### src/rtl/csa_pkg.sv
// Shared defaults and configuration helpers for the pipelined carry-select adder.
package csa_pkg;

  localparam int unsigned DefaultWidth          = 32;
  localparam int unsigned DefaultBlockW         = 4;
  localparam int unsigned DefaultBlocksPerStage = 2;

  function automatic int unsigned num_stages(input int unsigned width,
                                             input int unsigned block_w,
                                             input int unsigned blocks_per_stage);
    return width / (block_w * blocks_per_stage);
  endfunction

  function automatic bit cfg_ok(input int unsigned width,
                                input int unsigned block_w,
                                input int unsigned blocks_per_stage);
    return (width != 0) && (block_w != 0) && (blocks_per_stage != 0) &&
           ((width % (block_w * blocks_per_stage)) == 0);
  endfunction

endpackage

### src/rtl/csa_block.sv
// One carry-select block: two ripple adders (carry-in 0 and 1) and a carry-driven select.
module csa_block #(
  parameter int unsigned BLOCK_W = 4
) (
  input  logic [BLOCK_W-1:0] a,
  input  logic [BLOCK_W-1:0] b,
  input  logic               cin,
  output logic [BLOCK_W-1:0] sum,
  output logic               cout
);

  logic [BLOCK_W-1:0] sum0, sum1;
  logic               c0, c1;

  always_comb begin
    c0   = 1'b0;
    c1   = 1'b1;
    sum0 = '0;
    sum1 = '0;
    for (int i = 0; i < int'(BLOCK_W); i++) begin
      sum0[i] = a[i] ^ b[i] ^ c0;
      sum1[i] = a[i] ^ b[i] ^ c1;
      c0      = (a[i] & b[i]) | (c0 & (a[i] ^ b[i]));
      c1      = (a[i] & b[i]) | (c1 & (a[i] ^ b[i]));
    end
    sum  = cin ? sum1 : sum0;
    cout = cin ? c1 : c0;
  end

endmodule

### src/rtl/pipelined_carry_select_adder.sv
// Pipelined carry-select adder/subtractor with valid/ready flow control and bubble collapse.
// Define CSA_STATUS_EN to add registered zero and signed-overflow outputs.
module pipelined_carry_select_adder
  import csa_pkg::*;
#(
  parameter int unsigned WIDTH            = DefaultWidth,
  parameter int unsigned BLOCK_W          = DefaultBlockW,
  parameter int unsigned BLOCKS_PER_STAGE = DefaultBlocksPerStage
) (
  input  logic             clk,
  input  logic             rst_n,
  input  logic             in_valid,
  output logic             in_ready,
  input  logic [WIDTH-1:0] a,
  input  logic [WIDTH-1:0] b,
  input  logic             cin,
  input  logic             sub,
  output logic             out_valid,
  input  logic             out_ready,
  output logic [WIDTH-1:0] sum,
  output logic             cout
`ifdef CSA_STATUS_EN
  ,
  output logic             zero,
  output logic             ovf
`endif
);

  localparam int unsigned NUM_BLOCKS = WIDTH / BLOCK_W;
  localparam int unsigned NUM_STAGES = num_stages(WIDTH, BLOCK_W, BLOCKS_PER_STAGE);
  localparam int unsigned STAGE_W    = BLOCK_W * BLOCKS_PER_STAGE;
  localparam int unsigned LAST       = NUM_STAGES - 1;

  if (!cfg_ok(WIDTH, BLOCK_W, BLOCKS_PER_STAGE)) begin : g_bad_cfg
    $error("WIDTH must be a nonzero multiple of BLOCK_W*BLOCKS_PER_STAGE");
  end

  logic [NUM_STAGES-1:0]            v_q, c_q, ld;
  logic [NUM_STAGES-1:0]            st_vin, st_cin, st_cout;
  logic [NUM_STAGES-1:0][WIDTH-1:0] op_a, op_b, sum_in, sum_d;
  logic [NUM_STAGES-1:0][WIDTH-1:0] a_q, b_q, sum_q;
  logic [WIDTH-1:0]                 blk_sum;
  logic [NUM_BLOCKS-1:0]            blk_co;

  for (genvar s = 0; s < NUM_STAGES; s++) begin : g_stage
    localparam logic [WIDTH-1:0] SliceMask = WIDTH'({STAGE_W{1'b1}}) << (s * STAGE_W);

    if (s == 0) begin : g_first
      // Subtraction is a + ~b + 1; the inverted operand travels down the skew registers.
      assign op_a[s]   = a;
      assign op_b[s]   = sub ? ~b : b;
      assign st_cin[s] = sub | cin;
      assign st_vin[s] = in_valid;
      assign sum_in[s] = '0;
    end else begin : g_next
      assign op_a[s]   = a_q[s-1];
      assign op_b[s]   = b_q[s-1];
      assign st_cin[s] = c_q[s-1];
      assign st_vin[s] = v_q[s-1];
      assign sum_in[s] = sum_q[s-1];
    end

    for (genvar j = 0; j < BLOCKS_PER_STAGE; j++) begin : g_blk
      localparam int unsigned K = s * BLOCKS_PER_STAGE + j;
      logic blk_cin;
      if (j == 0) begin : g_cin_stage
        assign blk_cin = st_cin[s];
      end else begin : g_cin_chain
        assign blk_cin = blk_co[K-1];
      end
      csa_block #(.BLOCK_W(BLOCK_W)) u_blk (
        .a    (op_a[s][K*BLOCK_W +: BLOCK_W]),
        .b    (op_b[s][K*BLOCK_W +: BLOCK_W]),
        .cin  (blk_cin),
        .sum  (blk_sum[K*BLOCK_W +: BLOCK_W]),
        .cout (blk_co[K])
      );
    end

    assign st_cout[s] = blk_co[s*BLOCKS_PER_STAGE + BLOCKS_PER_STAGE - 1];
    // Slices above this stage are still zero, so OR-ing in the new slice is enough.
    assign sum_d[s]   = sum_in[s] | (blk_sum & SliceMask);
  end

  // Back-pressure ripples from the output; an empty stage always loads.
  always_comb begin
    logic down_ld;
    down_ld = out_ready;
    ld      = '0;
    for (int s = int'(NUM_STAGES) - 1; s >= 0; s--) begin
      down_ld = !v_q[s] || down_ld;
      ld[s]   = down_ld;
    end
  end

  always_ff @(posedge clk or negedge rst_n) begin
    if (!rst_n) begin
      v_q   <= '0;
      c_q   <= '0;
      sum_q <= '0;
      a_q   <= '0;
      b_q   <= '0;
    end else begin
      for (int s = 0; s < int'(NUM_STAGES); s++) begin
        if (ld[s]) begin
          v_q[s] <= st_vin[s];
        end
        if (ld[s] && st_vin[s]) begin
          c_q[s]   <= st_cout[s];
          sum_q[s] <= sum_d[s];
          a_q[s]   <= op_a[s];
          b_q[s]   <= op_b[s];
        end
      end
    end
  end

  assign in_ready  = ld[0];
  assign out_valid = v_q[LAST];
  assign sum       = sum_q[LAST];
  assign cout      = c_q[LAST];

  // The last stage's operand copies have no consumer.
  logic unused_ops;
  assign unused_ops = ^{a_q[LAST], b_q[LAST]};

`ifdef CSA_STATUS_EN
  logic zero_q, ovf_q, msb_carry;

  // Carry into the MSB recovered from the MSB sum bit and its operand bits.
  assign msb_carry = op_a[LAST][WIDTH-1] ^ op_b[LAST][WIDTH-1] ^ blk_sum[WIDTH-1];

  always_ff @(posedge clk or negedge rst_n) begin
    if (!rst_n) begin
      zero_q <= 1'b0;
      ovf_q  <= 1'b0;
    end else if (ld[LAST] && st_vin[LAST]) begin
      zero_q <= (sum_d[LAST] == '0);
      ovf_q  <= msb_carry ^ st_cout[LAST];
    end
  end

  assign zero = zero_q;
  assign ovf  = ovf_q;
`endif

endmodule

### config.mk
export PLATFORM = asap7
export DESIGN_NAME = pipelined_carry_select_adder
export DESIGN_NICKNAME = d
export VERILOG_FILES = /design/src/rtl/csa_pkg.sv /design/src/rtl/csa_block.sv /design/src/rtl/pipelined_carry_select_adder.sv
export SDC_FILE = /design/constraint.sdc
export NUM_CORES = 1
export LEC_CHECK = 0
export BUFFER_PORTS_ARGS = -buffer_cell BUFx2_ASAP7_75t_R
export CAP_MARGIN = 10
export CORE_MARGIN = 0.75
export CORE_UTILIZATION = 30
export CORNER = BC
export DETAILED_ROUTE_END_ITERATION = 7
export MAX_ROUTING_LAYER = M5
export PLACE_DENSITY = 0.59
export REMOVE_ABC_BUFFERS = 1
export SLEW_MARGIN = 0
export SYNTH_ARGS = -nofsm -noshare
export SYNTH_HDL_FRONTEND = slang
export SYNTH_SLANG_ARGS = --single-unit
### constraint.sdc
# times in ps, capacitances in fF
create_clock -name clk -period 410 [get_ports clk]
set_input_delay 82 -clock clk [delete_from_list [all_inputs] [get_ports clk]]
set_output_delay 82 -clock clk [all_outputs]
set_load 5 [all_outputs]
==> results.toml <==
[logic_synthesis]
ys_ff_latch = 184
syn_avg_cell_area_sq_um = 0.164
yosysWarnings = 1
yosysSeqAreaShare = 0.530
synthCells = 805
syn-cell-area_sq_um = 132
synthDistinctLibCells = 28

[placed_design]
place.gp.congestion = 0.606
dpl.hpwl_mm = 1.81
dpl_cell_area_sq_um = 148
portBuffers = 104

[floorplanning]
die_w_um = 22.4
dieHeight_um = 22.4
coreArea_sq_um = 434
ios = 105
die-area_sq_um = 504
row_count = 77
start_util = 0.303

[drt]
wl_per_cell_um = 2.17
wirelength_m2_mm = 1.02
route.final.wire_length_mm = 2.69
viasPerCell = 6.52
wl_m4_um = 173
drtIter0Drc = 152
ant_nets = 0
drc = 0
drt_first_pass_iters = 2
wl_m3_mm = 1.41
vias = 8063

[timing]
tns_ps = 0
setup_viol = 0
rsz0062_at_grt = "false"
slew_headroom = 0.229
worst_slew_pin_slew_ps = 247
min_period_ps = 331
hold_slack_ps = 25.4
hold_viol = 0
fmax_ghz = 3.03
period_share = 0.806
slew_violations = 0
skew_ps = 4.46

[critical_path]
r2r_setup_slack_ps = 79
end_kind = "flip-flop"
worstSetupPathType = "flip-flop to flip-flop"
worstSetupStartpointType = "flip-flop"
worst_ep_required_time_ps = 458
crit_arrival_ps = 379
crit_path_max_fanout = 3

[hold_path]
min_path_type = "primary input to async pin"

[grt]
grt_max_degree = 78
grt_pass1_wl_mm = 4.29
grt.overflow.total = 0
grt_pass1_vias = 7774
grt_usage = 0.0882

[clock_network]
clock_latency_ps = 65
cts_resized = 0
cts_buffer_depth = 2
clk_pin_slew_ps = 14
cts_root_buffer = "BUFx4"
cts_hold_buffers = 0
numCtsBuffers = 17
cts_max_level = 4
clock-sinks = 184
cts_setup_buffers = 0
cts_tree = "done"

[cells_and_area]
final_layout_size_suffix_gt1_frac = 0.243
fillers = 2063
fin_area_sq_um = 153
fin_util = 0.353
syn_to_final_growth_pct = 16.6
nNetsFinal = 1163
antenna_cells = 0

[run_status]
status = "finished, final reports clean"

[flow_run]
max_cap_viol_count = 0

[pwr]
leakage_nw = 73.0
ir_drop_uv = 4200
powerDensity_nw_per_um2 = 16700
metrics by stage:
step           total power, mW  cells  setup slack (ps)
3_3_place_gp              2.03   1204              25.1
6_report                  2.56   1236              79.5
5_1_grt                   2.66   1236              64.1
3_5_place_dp              2.04   1204              25.1
2_1_floorplan             1.85    926             -41.4
4_1_cts                   2.59   1236              77.6
worst max-delay path, stage by stage (launching register included):
cell,delay [ps]
DFFASRHQNx1,51
MAJx2,24
INVx1,8
FAx1,15
INVx1,12
FAx1,17
INVx1,12
FAx1,25
MAJx2,26
INVx1,9
FAx1,16
INVx1,12
FAx1,17
INVx1,12
FAx1,29
AND3x1,17
AOI21x1,9
cells in the mapped netlist:
cell type / count / area [sq um]
AND2x2: 1 / 0.0875
AND3x1: 115 / 10.1
AO21x1: 35 / 3.06
AO21x2: 3 / 0.306
AO221x1: 1 / 0.146
AO31x2: 1 / 0.233
AOI21x1: 161 / 18.8
BUFx12f: 1 / 0.262
BUFx2: 42 / 3.06
BUFx3: 14 / 1.22
BUFx4f: 2 / 0.233
BUFx6f: 3 / 0.437
DFFASRHQNx1: 184 / 69.8
FAx1: 24 / 4.90
INVx1: 103 / 4.51
MAJx2: 7 / 0.919
NAND2x1: 3 / 0.262
NAND2x2: 3 / 0.437
NOR2x1: 2 / 0.175
OA21x2: 44 / 4.49
OAI21x1: 2 / 0.233
OR2x2: 1 / 0.0875
OR3x1: 4 / 0.350
OR4x1: 1 / 0.102
OR5x1: 1 / 0.117
TIEHIx1: 1 / 0.0437
XNOR2x2: 31 / 4.97
XOR2x2: 15 / 2.41
final cells by class:
type / instances / area [sq um] / share of cell area
Tap cell: 154 / 4.49 / 0.0293
Sequential cell: 184 / 69.8 / 0.455
Clock buffer: 22 / 4.16 / 0.0271
Clock inverter: 10 / 0.816 / 0.00532
Inverter: 103 / 4.51 / 0.0294
Tie cell: 184 / 8.05 / 0.0525
Timing Repair Buffer: 124 / 9.54 / 0.0621
Multi-Input combinational cell: 455 / 52.1 / 0.340
worst paths after layout:
check                      depth (start not counted)     endpoint        from
setup / recovery                                  16   sum_in[79]      a_q[8]
hold / removal                                     1  sum_in[110]       rst_n
setup reg to reg                                  16   sum_in[79]      a_q[8]
hold reg to reg                                    1   sum_in[68]  sum_in[68]
max in group asynchronous                          2      b_q[59]       rst_n
min in group clk                                   2      a_q[19]       a[19]
state kept, by name, summed over array words and instances, names as in the netlist:
signal  cells
a_q        48
b_q        48
sum_in     48
sum        32
c_q         4
v_q         4
routing by layer:
| layer | vias up | track usage | share of wire |
|---|---|---|---|
| M1 | 2937 | - | - |
| M2 | 4690 | 0.147 | 0.38 |
| M3 | 346 | 0.144 | 0.53 |
| M4 | 90 | 0.0190 | 0.064 |
| M5 | 0 | 0.0191 | 0.031 |
| M6 | 0 | - | 0 |
| M7 | - | - | 0 |
power by group:
group          switching [mW]  internal [mW]  total (mW)
Clock                   0.259          0.294       0.552
Combinational           0.487          0.401       0.888
Sequential              0.172          0.953        1.12
Total                   0.917           1.65        2.56
placed cells by master, fill, tap and decap left out, types with 3 or more instances in the layout:
master	n
FAx1	24
AO21x1	35
BUFx2	105
OR3x1	4
INVx3	6
XOR2x2	15
BUFx6f	3
INVx1	103
BUFx3	17
BUFx10	16
MAJx2	7
TIEHIx1	184
AO21x2	3
OA21x2	44
XNOR2x2	31
AND3x1	115
DFFASRHQNx1	184
NAND2x2	3
NAND2x1	3
AOI21x1	161
cell families (layout without fill, tap and decap cells):
family / count (synthesis) / in the layout / share of synthesized area
DFF: 184 / 184 / 0.530
and+or+nand+nor: 131 / 131 / 0.0887
xor gates and xnor gates: 46 / 46 / 0.0560
buffers and inverters: 165 / 259 / 0.0739
AOI/OAI and AO/OA: 247 / 247 / 0.207
adders and majority gates: 31 / 31 / 0.0442
other: 1 / 184 / 0.000332
Note: power is estimated with default switching activity, not from simulation.
